===== config.mk =====
export PLATFORM = ihp-sg13g2
export DESIGN_NAME = core_0_fetch
export DESIGN_NICKNAME = d
export VERILOG_FILES = /design/src/rtl/core_0_fetch_pkg.sv /design/src/rtl/core_0_fetch_buf.sv /design/src/rtl/core_0_fetch.sv
export SDC_FILE = /design/constraint.sdc
export NUM_CORES = 1
export LEC_CHECK = 0
export BUFFER_PORTS_ARGS = -buffer_cell sg13g2_buf_2
export CORE_AREA = 18 18 193 196
export CTS_CLUSTER_DIAMETER = 60
export CTS_CLUSTER_SIZE = 8
export DETAILED_ROUTE_END_ITERATION = 10
export DIE_AREA = 0 0 211 214
export SYNTH_ARGS = -nofsm -noshare
export SYNTH_HDL_FRONTEND = slang
export SYNTH_SLANG_ARGS = --single-unit

===== constraint.sdc =====
create_clock -name clock -period 4.9 [get_ports clock]
set_input_delay 0.245 -clock clock [delete_from_list [all_inputs] [get_ports clock]]
set_output_delay 0.245 -clock clock [all_outputs]
set_load 0.1 [all_outputs]

===== src/rtl/core_0_fetch_pkg.sv =====
// core_0_fetch_pkg: shared defaults for the instruction-fetch stage.
//   ADDR_W_DEF   - word-address width (instruction memory depth 256)
//   DATA_W_DEF   - instruction width
//   RESET_PC_DEF - first word address fetched after reset
//   INSTR_NOP    - canonical NOP encoding (addi x0, x0, 0), handy for benches
package core_0_fetch_pkg;

    localparam int unsigned ADDR_W_DEF   = 8;
    localparam int unsigned DATA_W_DEF   = 32;
    localparam int unsigned RESET_PC_DEF = 0;

    localparam logic [31:0] INSTR_NOP = 32'h0000_0013;

endpackage


===== src/rtl/core_0_fetch_buf.sv =====
// core_0_fetch_buf: 2-entry FIFO of {pc, instruction} between fetch and decode.
// Ports:
//   clock, reset       - clock and asynchronous active-high reset
//   i_push, i_pop      - enqueue / dequeue strobes (both allowed in one cycle)
//   i_flush            - empties the FIFO; wins over push and pop
//   i_push_pc/instr    - entry written on push
//   o_count            - number of valid entries (0..2)
//   o_head_pc/instr    - oldest entry; stale when o_count == 0
module core_0_fetch_buf #(
    parameter int unsigned ADDR_W = 8,
    parameter int unsigned DATA_W = 32
) (
    input  logic              clock,
    input  logic              reset,
    input  logic              i_push,
    input  logic              i_pop,
    input  logic              i_flush,
    input  logic [ADDR_W-1:0] i_push_pc,
    input  logic [DATA_W-1:0] i_push_instr,
    output logic [1:0]        o_count,
    output logic [ADDR_W-1:0] o_head_pc,
    output logic [DATA_W-1:0] o_head_instr
);

    logic [ADDR_W-1:0] r_pc_mem    [2];
    logic [DATA_W-1:0] r_instr_mem [2];
    logic              r_wr_ptr;
    logic              r_rd_ptr;
    logic [1:0]        r_count;

    logic w_push;
    logic w_pop;

    // Guard against misuse so pointers and count can never desynchronise.
    always_comb begin
        w_pop  = i_pop & (r_count != 2'd0);
        w_push = i_push & ((r_count != 2'd2) | w_pop);
    end

    always_ff @(posedge clock or posedge reset) begin
        if (reset) begin
            r_pc_mem[0]    <= '0;
            r_pc_mem[1]    <= '0;
            r_instr_mem[0] <= '0;
            r_instr_mem[1] <= '0;
            r_wr_ptr       <= 1'b0;
            r_rd_ptr       <= 1'b0;
            r_count        <= 2'd0;
        end else if (i_flush) begin
            r_wr_ptr <= 1'b0;
            r_rd_ptr <= 1'b0;
            r_count  <= 2'd0;
        end else begin
            if (w_push) begin
                r_pc_mem[r_wr_ptr]    <= i_push_pc;
                r_instr_mem[r_wr_ptr] <= i_push_instr;
                r_wr_ptr              <= ~r_wr_ptr;
            end
            if (w_pop) begin
                r_rd_ptr <= ~r_rd_ptr;
            end
            r_count <= r_count + {1'b0, w_push} - {1'b0, w_pop};
        end
    end

    always_comb begin
        o_count      = r_count;
        o_head_pc    = r_pc_mem[r_rd_ptr];
        o_head_instr = r_instr_mem[r_rd_ptr];
    end

endmodule


===== src/rtl/core_0_fetch.sv =====
// core_0_fetch: instruction-fetch stage feeding decode.
// Holds the PC, issues word addresses to a 1-cycle synchronous-read instruction
// memory, pairs each returned word with its PC and presents it over valid/ready.
// Ports:
//   clock, reset                - clock and asynchronous active-high reset
//   fetch_enable                - permits new fetch requests
//   redirect_valid, redirect_pc - taken branch/jump; squashes buffered and in-flight work
//   imem_address                - word address to instruction memory (= PC register)
//   imem_instruction            - memory data for the address sampled at the previous edge
//   out_valid, out_ready        - handshake to decode
//   out_instruction, out_pc     - head of the fetch buffer
module core_0_fetch
    import core_0_fetch_pkg::*;
#(
    parameter int unsigned ADDR_W   = ADDR_W_DEF,
    parameter int unsigned DATA_W   = DATA_W_DEF,
    parameter int unsigned RESET_PC = RESET_PC_DEF
) (
    input  logic              clock,
    input  logic              reset,
    input  logic              fetch_enable,
    input  logic              redirect_valid,
    input  logic [ADDR_W-1:0] redirect_pc,
    output logic [ADDR_W-1:0] imem_address,
    input  logic [DATA_W-1:0] imem_instruction,
    output logic              out_valid,
    input  logic              out_ready,
    output logic [DATA_W-1:0] out_instruction,
    output logic [ADDR_W-1:0] out_pc
);

    localparam logic [ADDR_W-1:0] ResetPc = ADDR_W'(RESET_PC);

    logic [ADDR_W-1:0] r_pc;
    logic [ADDR_W-1:0] r_req_pc;
    logic              r_inflight;

    logic [1:0]        w_count;
    logic              w_pop;
    logic              w_push;
    logic              w_issue;
    logic [2:0]        w_credit_used;

    always_comb begin
        w_pop  = out_valid & out_ready;
        // A response landing in a redirect cycle belongs to the squashed stream.
        w_push = r_inflight & ~redirect_valid;
        // Slots committed after this edge: buffered + in flight - leaving now.
        // Issuing only while this is below 2 means the buffer can never overflow.
        w_credit_used = {1'b0, w_count} + {2'b00, r_inflight} - {2'b00, w_pop};
        w_issue = fetch_enable & ~redirect_valid & (w_credit_used < 3'd2);
    end

    always_ff @(posedge clock or posedge reset) begin
        if (reset) begin
            r_pc       <= ResetPc;
            r_req_pc   <= '0;
            r_inflight <= 1'b0;
        end else if (redirect_valid) begin
            r_pc       <= redirect_pc;
            r_inflight <= 1'b0;
        end else begin
            r_inflight <= w_issue;
            if (w_issue) begin
                r_req_pc <= r_pc;
                r_pc     <= r_pc + 1'b1;  // wraps modulo 2^ADDR_W
            end
        end
    end

    core_0_fetch_buf #(
        .ADDR_W (ADDR_W),
        .DATA_W (DATA_W)
    ) u_buf (
        .clock        (clock),
        .reset        (reset),
        .i_push       (w_push),
        .i_pop        (w_pop),
        .i_flush      (redirect_valid),
        .i_push_pc    (r_req_pc),
        .i_push_instr (imem_instruction),
        .o_count      (w_count),
        .o_head_pc    (out_pc),
        .o_head_instr (out_instruction)
    );

    always_comb begin
        imem_address = r_pc;
        out_valid    = (w_count != 2'd0);
    end

endmodule


# Yosys cells after proc, flatten, opt, wreduce, memory -nomap -nowiden
# Index checks and enable logic that the tools add are counted.
dict set report op_classes {
  addsub 5
  order_cmp 4
  n_eq_ne 1
  mux 20
  bitwise 12
  reduce_logical 7
}
# operator count
set ops {}
lappend ops {{$mux W32} 4}
lappend ops {{$bwmux W64} 1}
lappend ops {{$mux W8} 6}
lappend ops {{$demux W32 S1} 1}
lappend ops {{$bwmux W16} 1}
lappend ops {{$add A8 B1 Y8 const B} 1}
lappend ops {{$demux W8 S1} 1}
lappend ops {{$reduce_bool A2 Y1} 4}
lappend ops {{$and A1 B1 Y1} 6}
lappend ops {{$mux W1} 5}
lappend ops {{$ge A2 B2 Y1 const B} 2}
lappend ops {{$not A1 Y2} 2}
lappend ops {{$reduce_and A2 Y1} 2}
lappend ops {{$add A2 B1 Y3} 1}
lappend ops {{$lt A3 B2 Y1 const B} 1}
lappend ops {{$not A1 Y1} 3}
lappend ops {{$sub A3 B1 Y3} 1}
lappend ops {{$add A2 B1 Y2} 1}
lappend ops {{$lt A2 B1 Y1 const B} 1}
lappend ops {{$mux W2} 1}
lappend ops {{$ne A2 B2 Y1 const B} 1}
lappend ops {{$sub A2 B1 Y2} 1}
lappend ops {{$logic_and A1 B1 Y1} 1}
lappend ops {{$or A1 B1 Y1} 1}
dict set report totals {
  regBits 101
  input_bits 45
  output_inout_bits 49
  elab_cells 59
}

# Logic depth before layout (Yosys ltp)
# Gate-level depths: netlist of run 1.
dict set report depth {
  depth_word 8
  ltp_mapped 6
  ltp_nobuf 5
}

# Modules after synthesis
# A second synthesis of run 1 with hierarchy kept.
dict set report unflattened {
  hier_cells 331
  hier_area_um2 8306.1
}
# module n_inst cells_each area_per_inst_um2
set by_module_without_submodules {}
lappend by_module_without_submodules {core_0_fetch_buf 1 240 6736.9}
lappend by_module_without_submodules {core_0_fetch 1 91 1569.3}

# Worst setup path before layout of run 1
# No wires, ideal clock.
dict set report synth_path {
  path_type {flip-flop to flip-flop}
  start {register r_pc[0], in the netlist imem_address[0]}
  end {register r_pc[6], in the netlist imem_address[6]}
  setup_time_ns 0.122
  t_arrival_ns 1.198
  path_slack_ns 3.580
  stages_incl_launch_ff 6
  period_less_slack_ns 1.320
  cell_sequence {dfrbpq_1 nand3_1 nor3_1 o21ai_1 xnor2_1 mux2_1}
}
dict set report synth_via {
  elab_chain_cells 3
}
# item line
set synth_lines {}
lappend synth_lines {{from (decl)} core_0_fetch.sv:34} ;# logic [ADDR_W-1:0] r_pc;
lappend synth_lines {{from (signal assigned)} core_0_fetch.sv:56} ;# r_pc <= ResetPc;
lappend synth_lines {{from (signal assigned)} core_0_fetch.sv:60} ;# r_pc <= redirect_pc;
lappend synth_lines {{from (signal assigned)} core_0_fetch.sv:66} ;# r_pc <= r_pc + 1'b1;
lappend synth_lines {{$add A8 B1 Y8} core_0_fetch.sv:66}
lappend synth_lines {{$mux W8} core_0_fetch.sv:64} ;# if (w_issue) begin
lappend synth_lines {{$mux W8} core_0_fetch.sv:59} ;# end else if (redirect_valid) begin
# No other way between the ends. The select of a mux whose other input is x is not followed.
# A chain may end at the register's enable or synchronous reset.

# Final worst setup path of run 1
dict set report layout_path {
  start {register u_buf.r_rd_ptr}
  end {output port out_instruction[6]}
}
dict set report layout_via {
  elab_chain_cells 4
}
# item line
set layout_lines {}
lappend layout_lines {{from (decl)} core_0_fetch_buf.sv:28} ;# logic r_rd_ptr;
lappend layout_lines {{from (signal assigned)} core_0_fetch_buf.sv:60} ;# r_rd_ptr <= ~r_rd_ptr;
lappend layout_lines {{$not A1 Y2 (not written as such)} core_0_fetch_buf.sv:69} ;# o_head_instr = r_instr_mem[r_rd_ptr];
lappend layout_lines {{$mux W32 (not written as such) (3 in series)} core_0_fetch_buf.sv:69}
lappend layout_lines {{to (decl)} core_0_fetch.sv:28} ;# output logic [DATA_W-1:0] out_instruction,
# No other way between the ends. The select of a mux whose other input is x is not followed.

==> impl.org, run 1 <==
** Status
- Outcome :: finished with violations
- The checks that failed: fanout limit.

** GRT
- Busiest layer in global routing :: Metal2
- Global routing finished with a remaining overflow of 0.
- Entering global routing, the biggest net connects 17 pins.
- In the global route stage, Metal2 resource usage came out at 11.5%.
- The via count of the first global-routing pass was slightly above 3,000.
- GRT Util Overall :: under 10%
- The initial antenna violation count came to 0.
- For this run, global-route usage on Metal4 was measured as 0%.
- Global routing usage on Metal3 :: ~7.3%
- Wire length of the first global-routing pass :: around 23,000 um

** Worst hold path
- Endpoint of the worst hold path :: imem_address[2]
- The worst hold path was traced through 3 stages.
- The path class of the tightest hold or removal check is in -> reg.
- Hold_sp :: redirect_pc[2]

** Route
- In the routed design, unresolved DRC markers number 0.
- The pre-antenna-repair detailed-routing pass consisted of 4 iterations.
- Drt first-iter violations :: between 80 and 90
- Dividing the detail-routed wire length by the instance count gives between 30 and 40 um.
- Number of nets still failing antenna checks after routing :: 0
- The routed design has 14,800 um of wire.
- Total via count after detailed routing :: about 2,700
- Using the TritonRoute via totals, the vias-per-cell ratio works out to between 5 and 6.

** Die
- The die is 214 um tall.
- The design received a total of 0 well taps at floorplan.
- In this run the horizontal extent of the chip is around 210 um.
- In this run the standard cell core region covers 0.0304 mm2.
- In this run the core area contains 46 standard-cell rows.
- Once the floorplan was initialized, standard cells occupied roughly a quarter of the core.
- The die covers approximately 0.045 mm2.
- Ports :: 94

** Run
- Number of maximum-capacitance constraint violations :: 0

** STA
- Dividing the final minimum period by the clock period gives around two fifths.
- Time the worst path needs with I/O delays and setup :: just under 2 ns
- In this run the tightest slew margin relative to its limit is between 80% and 90%.
- Final-report max-slew violation count :: 0
- Setup violations remaining at the end of the flow were counted as 0.
- Across the routed clock network, the largest skew measured is roughly 0.0042 ns.
- Final count of hold timing violations :: 0
- After routing, the total negative slack on setup checks comes to 0 ns.
- Setup repair after global routing left no endpoint under its margin.
- Max-fanout violation count :: 1
- Post-Route Hold Slack :: 0.112 ns
- At the pin with the least slew margin, the transition time is 0.263 ns.
- Maximum clock frequency :: 505 MHz

** Power and ir drop
- Leak :: 1.36 uW
- The worst-case IR drop observed on VDD is roughly 0.0025 V.
- Power spread over the standard cell area amounts to around 300 mW/mm2.
- The completed layout was analyzed and its total power is 2870 uW.

** Placed design
- Post-DP HPWL :: around 12,000 um
- The congestion estimate from routability-driven global placement came to between 0.5 and 0.6.
- Total of buffers placed on input and output ports :: 93

** Clocking
- The clock passes through at most 2 buffers.
- Worst skew pair latency :: approximately 0.30 ns
- H-tree Lvls :: 4
- Total clock buffers created by CTS :: 17
- In this run, post-CTS repair resized a total of 0 instances.
- Clock-pin slew was measured on the worst setup and hold paths at 0.03 ns.
- Hold repair after CTS inserted 0 buffers.
- The root buffer cell chosen for the clock tree is sg13g2_buf_8.
- TritonCTS clock tree :: done
- Setup fix buffers added after clock tree synthesis :: 0
- The tree built by TritonCTS fans out to 101 sinks.

** Setup path
- Worst-path cell chain :: buf_1 > buf_1 > buf_1 > mux2_1 > buf_2
- Critical path capture point type :: output port
- For the worst setup path, the data required time is between 4 and 5 ns.
- Type of element launching the critical path :: flop
- Cell repeated most along the worst path :: sg13g2_buf_1
- Worst Setup Path Type :: reg -> out
- On the worst path, the slowest cell contributes a delay of between 0.2 and 0.3 ns.
- The number of cells on the worst reg-to-reg path is 8.
- The worst register-to-register path begins at u_buf.o_count[1].
- Endpoint arrival time on the critical path :: 1.73 ns
- Among all stages on the critical path, the largest delay is contributed by sg13g2_buf_1.
- Worst reg2reg setup slack :: 3.05 ns
- Capture instance of the worst register-to-register path :: u_buf.r_instr_mem[8]
- Crit path max fanout :: 8

** Synthesis
- After synthesis, the largest area contributor takes up between 60 and 70% of total cell area.
- Post-synthesis cell count :: about 320
- Synthesis instantiated 25 different standard cells from the library.
- The most used flip-flop cell after synthesis is sg13g2_dfrbpq_1.
- After synthesis the cells add up to around 0.0081 mm2.
- Post-Syn Area per Cell :: between 20 and 30 um2
- By area the synthesized netlist is led by sg13g2_dfrbpq_1 (61%), sg13g2_mux2_1 (29%), sg13g2_o21ai_1 (1.7%).
- For this run, the register share of the synthesized area comes to 60.9%.
- In this run, synthesis produced a sequential element count of 101.
- Synthesis warning total :: 1
- When the netlist entered floorplanning its net count stood at between 300 and 400.
- Most frequent cells after synthesis :: sg13g2_mux2_1 (129), sg13g2_dfrbpq_1 (101), sg13g2_o21ai_1 (15)
- Top cell type by total area after synthesis :: sg13g2_dfrbpq_1
- Most frequently used cell type in the post-synthesis netlist :: sg13g2_mux2_1

** Layout
- Filler instances :: about 1,900
- The post-route netlist has approximately a quarter of its cells at a drive strength greater than 1.
- In the final design database the tool counted slightly below 500 nets.
- Final core utilization :: roughly 32%
- Antenna cells :: 0
- From synthesis to final layout, the design area changed by 21.5%.
[layer usage]
metal,wire length [um],vias to the layer above
Metal4,69,0
Metal5,0,-
Metal1,-,1469
Metal3,6520,16
Metal2,8180,1230
[power breakdown]
group          internal, uW  switching, uW
registers              1390           75.5
logic                   215            454
clock network           495            246
total                  2100            775
[critical path: cells and delay by family, from the launching register on]
family | cells | cell delay, ns
mux | 1 | 0.23
buf+inv | 4 | 0.95
flops | 1 | 0.24
[layout make-up]
type                    count  area [um2]  area share [%]
repair buffers            130        1110            11.3
clock inverters            11        59.9           0.607
multi-input cells         191        2960            30.0
clock buffers              17         749            7.59
inverters                   8        43.5           0.441
flip-flops and latches    101        4950            50.1
[flip-flops by register name, indices dropped and copies added (netlist names)]
signal	cells
u_buf.r_instr_mem	64
u_buf.r_pc_mem	16
imem_address	8
r_req_pc	8
u_buf.o_count	2
r_inflight	1
u_buf.r_rd_ptr	1
u_buf.r_wr_ptr	1
[kinds of logic (layout without fill, tap and decap cells)]
family	after synthesis	after routing	synth area share [%]
AND/OR/NAND/NOR	35	35	3.75
flip-flops	101	101	60.9
buffers and inverters	26	166	2.72
AO/OA/AOI/OAI	17	17	2.03
XOR/XNOR	10	10	1.79
multiplexers	129	129	28.8
[how the worst max path moves through the flow]
stage / start / endpoint / slack (ns) / cells after the start
after detailed placement: u_buf.o_count[1] / u_buf.r_instr_mem[8] / 3.02 / 8
after CTS: u_buf.r_rd_ptr / out_instruction[3] / 2.89 / 5
final: u_buf.r_rd_ptr / out_instruction[6] / 2.92 / 5
after global placement: u_buf.o_count[1] / u_buf.r_instr_mem[14] / 3.09 / 8
after floorplan: reset / imem_address[0] / 2.71 / 1
after global routing: u_buf.r_rd_ptr / out_instruction[3] / 2.79 / 5
[metrics by stage]
stage	cells	cell area [um2]	setup slack, ns
CTS	458	9870	2.89
detailed placement	430	9060	3.02
global placement	430	9060	3.09
global route	458	9870	2.79
floorplan	318	8120	2.71
finish	458	9870	2.92
[cell usage in the layout, fill, tap and decap left out, types with 3 or more instances in the layout]
cell type / netlist / routed
sg13g2_xnor2_1: 5 / 5
sg13g2_nor2_1: 5 / 5
sg13g2_nor3_1: 3 / 3
sg13g2_nand2_1: 12 / 12
sg13g2_nand2b_1: 3 / 3
sg13g2_xor2_1: 5 / 5
sg13g2_o21ai_1: 15 / 15
sg13g2_inv_1: 8 / 19
sg13g2_dfrbpq_1: 101 / 101
sg13g2_buf_1: 7 / 37
sg13g2_mux2_1: 129 / 129
sg13g2_buf_2: 6 / 93
sg13g2_buf_16: 0 / 16
(Power assumes the default switching activity.)
==> run 2: changes to the inputs <==
clock period = 2.1 ns   (was 4.9 ns; I/O delays follow)
==> impl.org, run 2 (synthesis gave the netlist of run 1 again) <==
** STA
- Timing would allow up to ~620 MHz.
- Max-fanout violation count :: 1 (unchanged)
- Share of the clock period used by the worst path after layout :: approximately 76%
- The clock period could shrink to around 1.6 ns.
- The total count of max-transition violations in the final report came to 0 (unchanged).
- The slew at the pin with the worst max-slew slack is 0.270 ns (+0.00671 ns).
- Post-Route Hold Slack :: 0.0232 ns (-0.0887 ns)
- Final setup violation count :: 0 (unchanged)
- The final clock skew came to 0.00571 ns (+0.00149 ns).
- Max-slew headroom at the worst pin :: 89.2% (-0.27 points)
- The number of hold violations in the final report was 0 (unchanged).
- RSZ-0062 raised after global routing :: no
- The setup TNS came to 0 ns (unchanged).

** Placed design
- The HPWL after detailed placement was 11,800 um (+0.65%).
- The quantity of I/O buffers inserted on ports was 93 (unchanged).
- Placed standard-cell area :: 0.00910 mm2 (+0.46%)
- The instance count after placement with tap cells included was 434 (+0.93%).
- The weighted congestion at the end of routability-driven global placement was 0.510 (-0.64%).

** Setup path
- Worst flop-to-flop path startpoint :: u_buf.o_count[0]
- Crit path max fanout :: 8 (unchanged)
- Worst reg2reg setup slack :: 0.65 ns (-2.40 ns)
- The count of cells along the worst register-to-register path was 7 (-1).
- Critical path capture point type :: output port
- Required time worst endpoint :: 2.00 ns (-2.66 ns)
- The worst setup path is launched from a flop.
- In this run the critical register-to-register path is captured at imem_address[5].
- Endpoint arrival time on the critical path :: 1.50 ns (-0.23 ns)
- By startpoint and endpoint, the worst setup path is classified as reg -> out.

** Route
- The via count normalized by instance count is 5.84 (-1.5%).
- Wirelength per Cell :: 30.3 um (-5.9%)
- Wirelength, routed :: 15,300 um (+3.7%)
- Total via count after detailed routing :: 2,949 (+8.6%)
- The number of antenna-violating nets in the routed design was 0 (unchanged).
- Number of optimization iterations in the first detailed-route pass :: 4 (unchanged)
- Drt first-iter violations :: 98 (+21%)
- DRC violation count after routing :: 0 (unchanged)

** GRT
- Maximum number of pins on one net before global-route repair :: 17 (unchanged)
- Wire length of the first global-routing pass :: 23,400 um (+3.1%)
- The initial antenna violation count was 0 (unchanged).
- The via count of the first global-routing pass is 3,273 (+6.2%).
- Aggregate global routing overflow :: 0 (unchanged)
- GRT Util Overall :: 4.66% (+0.099 points)

** Status
- Outcome :: finished with violations
- Violations in the final reports :: fanout limit

** Worst hold path
- The worst hold path depth was 2 (-1).
- Hold_sp :: imem_instruction[7]
- Endpoint of the worst hold path :: u_buf.r_instr_mem[39]
- Hold/Removal Path Class :: in -> reg

** Die
- Core outline area :: 0.0304 mm2 (unchanged)
- The number of well taps was 0 (unchanged).
- Die outline width :: 211 um (unchanged)
- The floorplan row count was 46 (unchanged).
- DIE AREA :: 0.0452 mm2 (unchanged)
- The vertical die dimension is 214 um (unchanged).
- Starting utilization of the core area :: 26.7% (unchanged)
- The number of ports placed on the die boundary was 94 (unchanged).

** Clocking
- The H-tree depth came to 4 (unchanged).
- Total clock buffers created by CTS :: 17 (unchanged)
- Root Driver :: sg13g2_buf_8
- The worst-case clock buffer depth was 2 (unchanged).
- The count of clock tree sinks was 101 (unchanged).
- Worst skew pair latency :: 0.30 ns (about the same)
- The number of gates given a new drive strength after cts was 0 (unchanged).
- TritonCTS clock tree :: done
- Clock transition at path regs :: 0.03 ns (about the same)

** Layout
- The top cell types in the final layout, fill and taps aside, are sg13g2_mux2_1 (129), sg13g2_dfrbpq_1 (101), sg13g2_buf_2 (96).
- Largest register by flop count :: u_buf.r_instr_mem
- Finished layout cell area :: 0.0106 mm2 (+7.5%)
- Filler instances :: 1,880 (-1.7%)
- The flip-flop count of the largest register after layout came to 64 (unchanged).
- The number of antenna cells inserted is 0 (unchanged).
- From synthesis to final layout, the design area changed by 30.6%.
- The layout net count was 541 (+9.5%).
- Fraction of layout cells with a size suffix above 1 :: 23.2% (-1.5 points)
- The largest registers in the layout are u_buf.r_instr_mem x64, u_buf.r_pc_mem x16.
- Final Non-Filler Cells :: 505 (+10%)
- The library cell used most frequently in the layout, excluding fill and tap cells, is sg13g2_mux2_1.

** Power and ir drop
- IR Drop Worst-Case VDD :: 0.00438 V (+73%)
- The leakage power figure is 1.32 uW (-2.5%).
- The power per cell area was 636 mW/mm2 (+120%).
- The post-route total power was 6740 uW (+130%).

** Run
- Number of maximum-capacitance constraint violations :: 0 (unchanged)
==> run 2: per-layer routing <==
layer   share of wire [%]  wire length (um)  GRT usage, %  vias up
Metal4                1.1               165        0.0597        0
Metal3                 45              6900          7.47       27
Metal5                  0                 0             0        -
Metal2                 54              8250          11.6     1347
Metal1                  -                 -             -     1575
==> run 2: critical path, stage by stage (launching register included) <==
cell and delay [ns]:
sg13g2_dfrbpq_1 0.32, sg13g2_buf_2 0.21, sg13g2_buf_1 0.25, sg13g2_mux2_1 0.22, sg13g2_buf_2 0.20
==> run 2: layout make-up <==
type / instances / area [um2] / area share, %
Inverter: 8 / 43.5 / 0.410
Timing Repair Buffer: 177 / 1860 / 17.5
Clock buffer: 17 / 749 / 7.06
Sequential cell: 101 / 4950 / 46.6
Multi-Input combinational cell: 191 / 2960 / 27.9
Clock inverter: 11 / 59.9 / 0.564
==> run 2: worst max-delay path by stage <==
stage,slack (ns),startpoint,endpoint
finish,0.49,u_buf.r_rd_ptr,out_instruction[21]
global route,0.35,u_buf.r_rd_ptr,out_instruction[18]
CTS,0.43,u_buf.r_rd_ptr,out_instruction[18]
detailed placement,0.71,u_buf.o_count[1],u_buf.r_instr_mem[49]
global placement,0.76,u_buf.o_count[1],u_buf.r_instr_mem[35]
floorplan,0.05,reset,imem_address[0]
==> run 2: stage by stage <==
stage	util, %	setup slack, ns
final	34.9	0.495
after global routing	34.9	0.354
after CTS	34.7	0.426
after detailed placement	30.0	0.709
after global placement	30.0	0.756
after floorplan	-	0.0487
==> run 2: timing repair <==
action / in CTS / in global routing
endpoints found under the hold margin: 51 / 5
hold buffers: 38 / 5
setup buffers: 0 / 0
==> run 2: power by group <==
group / total [uW] / switching [uW] / internal [uW]
clock: 1720 / 562 / 1160
sequential: 3410 / 175 / 3240
combinational: 1610 / 1060 / 549
==> run 3: changes to the inputs <==
clock period = 1.4 ns   (was 2.1 ns; I/O delays follow)
==> impl.org, run 3 (synthesis gave the netlist of run 1 again) <==
** GRT
- Aggregate global routing overflow :: 0 (unchanged)
- The pin count of the biggest net entering global routing is 17 (unchanged).
- Vias in the first global route :: 3,360 (+2.7%)
- Initial antenna violation count :: 0 (unchanged)
- GRT Util Overall :: 4.64% (-0.015 points)
- Wire length of the first global-routing pass :: 23,500 um (+0.37%)

** Route
- Vias per cell :: 5.67 (-2.9%)
- Number of optimization iterations in the first detailed-route pass :: 4 (unchanged)
- Drt first-iter violations :: 133 (+36%)
- The wire length on Metal3 is 6790 um (-1.5%).
- Total via count after detailed routing :: 2,921 (-0.95%)
- Number of nets still failing antenna checks after routing :: 0 (unchanged)
- Routed wire length on Metal4 :: 65 um (-61%)
- The total routed wirelength came to 15,300 um (-0.40%).
- Routed length on Metal2 :: 8390 um (+1.7%)
- Wirelength per Cell :: 29.6 um (-2.3%)
- DRC violation count after routing :: 0 (unchanged)

** STA
- The number of hold violations in the final report was 0 (unchanged).
- Of the available clock period, the critical path in the final layout requires 91.2%.
- The total count of max-transition violations in the final report was 0 (unchanged).
- The setup TNS came to 0 ns (unchanged).
- Time the worst path needs with I/O delays and setup :: 1.28 ns
- The post-route worst hold slack is 0.0362 ns (+0.0131 ns).
- Setup repair after global routing left no endpoint under its margin.
- Max-slew headroom at the worst pin :: 90.6% (+1.3 points)
- Final setup violation count :: 0 (unchanged)
- The final clock skew was 0.00540 ns (-0.000309 ns).
- The slew at the pin with the worst max-slew slack was 0.236 ns (-0.0334 ns).
- The max-fanout violation count was 1 (unchanged).
- Timing would allow up to a little under 800 MHz.

** Placed design
- The total cell area at the placement stage is 0.00923 mm2 (+1.4%).
- The quantity of I/O buffers inserted on ports came to 93 (unchanged).
- Cell total after placement :: 443 (+2.1%)
- The weighted congestion at the end of routability-driven global placement is 0.515 (+1.0%).
- Post-DP HPWL :: 11,700 um (-0.79%)

** Power and ir drop
- Pwr Density :: 942 mW/mm2 (+48%)
- The worst vdd rail ir drop is 0.00769 V (+76%).
- The leakage power figure came to 1.31 uW (-0.57%).

** Clocking
- Sinks on Clock Net :: 101 (unchanged)
- TritonCTS built the clock tree.
- The H-tree depth was 4 (unchanged).
- Clock transition at path regs :: 0.03 ns (about the same)
- Total clock buffers created by CTS :: 17 (unchanged)
- Max clock buf depth :: 2 (unchanged)
- Root Driver :: sg13g2_buf_8
- Setup fix buffers added after clock tree synthesis :: 0 (unchanged)
- Worst skew pair latency :: 0.30 ns (about the same)

** Status
- The checks that failed: fanout limit.
- Outcome :: finished with violations

** Setup path
- STA classifies the critical path startpoint as a flop.
- The worst setup path is of the reg -> out kind.
- Crit path max fanout :: 8 (unchanged)
- In this run the critical register-to-register path is launched from u_buf.o_count[1].
- Endpoint arrival time on the critical path :: 1.21 ns (-0.29 ns)
- Worst reg2reg setup slack :: 0.13 ns (-0.52 ns)
- Critical path capture point type :: output port
- The required time of the critical path came to 1.33 ns (-0.67 ns).
- Capture instance of the worst register-to-register path :: u_buf.r_instr_mem[10]
- Depth of the most critical reg-to-reg path :: 6 (-1)

** Die
- Count of inserted tapcells :: 0 (unchanged)
- The vertical die dimension was 214 um (unchanged).
- Ports :: 94 (unchanged)
- The initial core utilization is 26.7% (unchanged).
- The width of the die was 211 um (unchanged).
- # rows :: 46 (unchanged)
- Core outline area :: 0.0304 mm2 (unchanged)
- The full die area came to 0.0452 mm2 (unchanged).

** Layout
- Top library cells by usage in the layout, fill and taps aside :: sg13g2_mux2_1 (129), sg13g2_dfrbpq_1 (100), sg13g2_buf_2 (94)
- Area growth syn-to-layout :: 32.9%
- Final Non-Filler Cells :: 515 (+2.0%)
- Largest register by flop count :: u_buf.r_instr_mem
- The share of post-route cells with drive strength above 1 was 24.9% (+1.7 points).
- Total Nets Final :: 551 (+1.8%)
- Commonest non-fill, non-tap cell in the layout :: sg13g2_mux2_1
- Finished layout cell area :: 0.0108 mm2 (+1.8%)
- Largest registers ranked by flip-flop count :: u_buf.r_instr_mem x64, u_buf.r_pc_mem x16
- Flip-flop count of the largest register after layout :: 64 (unchanged)
- The number of antenna cells inserted came to 0 (unchanged).
- The share of the core filled with cells in the final layout is 35.6% (+0.62 points).

** Run
- The total of max-cap violations was 0 (unchanged).

** Worst hold path
- Hold/Removal Path Class :: in -> async
-- run 3: changes by cell type in the layout (fill, tap and decap cells not counted) --
| cell | change |
|---|---|
| sg13g2_buf_2 | -2 |
| sg13g2_buf_4 | +8 |
| sg13g2_buf_8 | +3 |
| sg13g2_dfrbpq_1 | -1 |
| sg13g2_dfrbpq_2 | +1 |
| sg13g2_dlygate4sd3_1 | +1 |
| sg13g2_inv_1 | -1 |
| sg13g2_inv_2 | +1 |
-- run 3: through the flow --
| stage | setup WS, ns | total power (uW) |
|---|---|---|
| after floorplan | 0.0799 | 7010 |
| after CTS | 0.000439 | 10300 |
| after global placement | 0.171 | 7500 |
| after detailed placement | 0.118 | 7540 |
| after global routing | 0.00841 | 10500 |
| final | 0.123 | 10200 |
-- run 3: how the worst max path moves through the flow --
stage                           startpoint                    end  slack (ns)  depth (start not counted)
after global placement    u_buf.o_count[1]  u_buf.r_instr_mem[17]        0.17                          6
after detailed placement  u_buf.o_count[1]  u_buf.r_instr_mem[10]        0.12                          6
after floorplan            imem_address[0]        imem_address[6]        0.08                          5
after CTS                   u_buf.r_rd_ptr    out_instruction[14]      0.0004                          4
after global routing      u_buf.o_count[1]  u_buf.r_instr_mem[10]       0.008                          6
final                       u_buf.r_rd_ptr     out_instruction[6]        0.12                          4
-- run 3: cell type report --
| class | instances | area [um2] |
|---|---|---|
| fill | 1861 | 19600 |
| sequential | 101 | 4950 |
| clock buffer | 17 | 749 |
| inverter | 8 | 45.4 |
| multi-input combinational | 191 | 2960 |
| clock inverter | 11 | 59.9 |
| timing repair buffer | 187 | 2040 |
-- run 3: report_power, final --
group	internal [uW]	total (uW)	switching [uW]
clock network	1730	2590	858
registers	4860	5120	258
logic	862	2470	1610
total	7450	10200	2720
-- run 3: metal layers --
layer   track usage (%)  up-vias  part of all wire (%)
Metal5                0        -                     0
Metal2             11.4     1322                    55
Metal1                -     1586                     -
Metal4                0        0                  0.43
Metal3             7.59       13                    45
-- run 3: repair_timing --
| item | 4_1_cts | 5_1_grt |
|---|---|---|
| endpoints found under the setup margin | 16 | 19 |
| cloned | 0 | 0 |
| endpoints found under the hold margin | 73 | 0 |
| hold buffers | 44 | 0 |
| gates resized for setup | 3 | 6 |
-- run 3: critical path, stage by stage (launching register included) --
cell	delay, ns
sg13g2_dfrbpq_2	0.22
sg13g2_buf_4	0.14
sg13g2_buf_2	0.16
sg13g2_mux2_1	0.18
sg13g2_buf_2	0.19
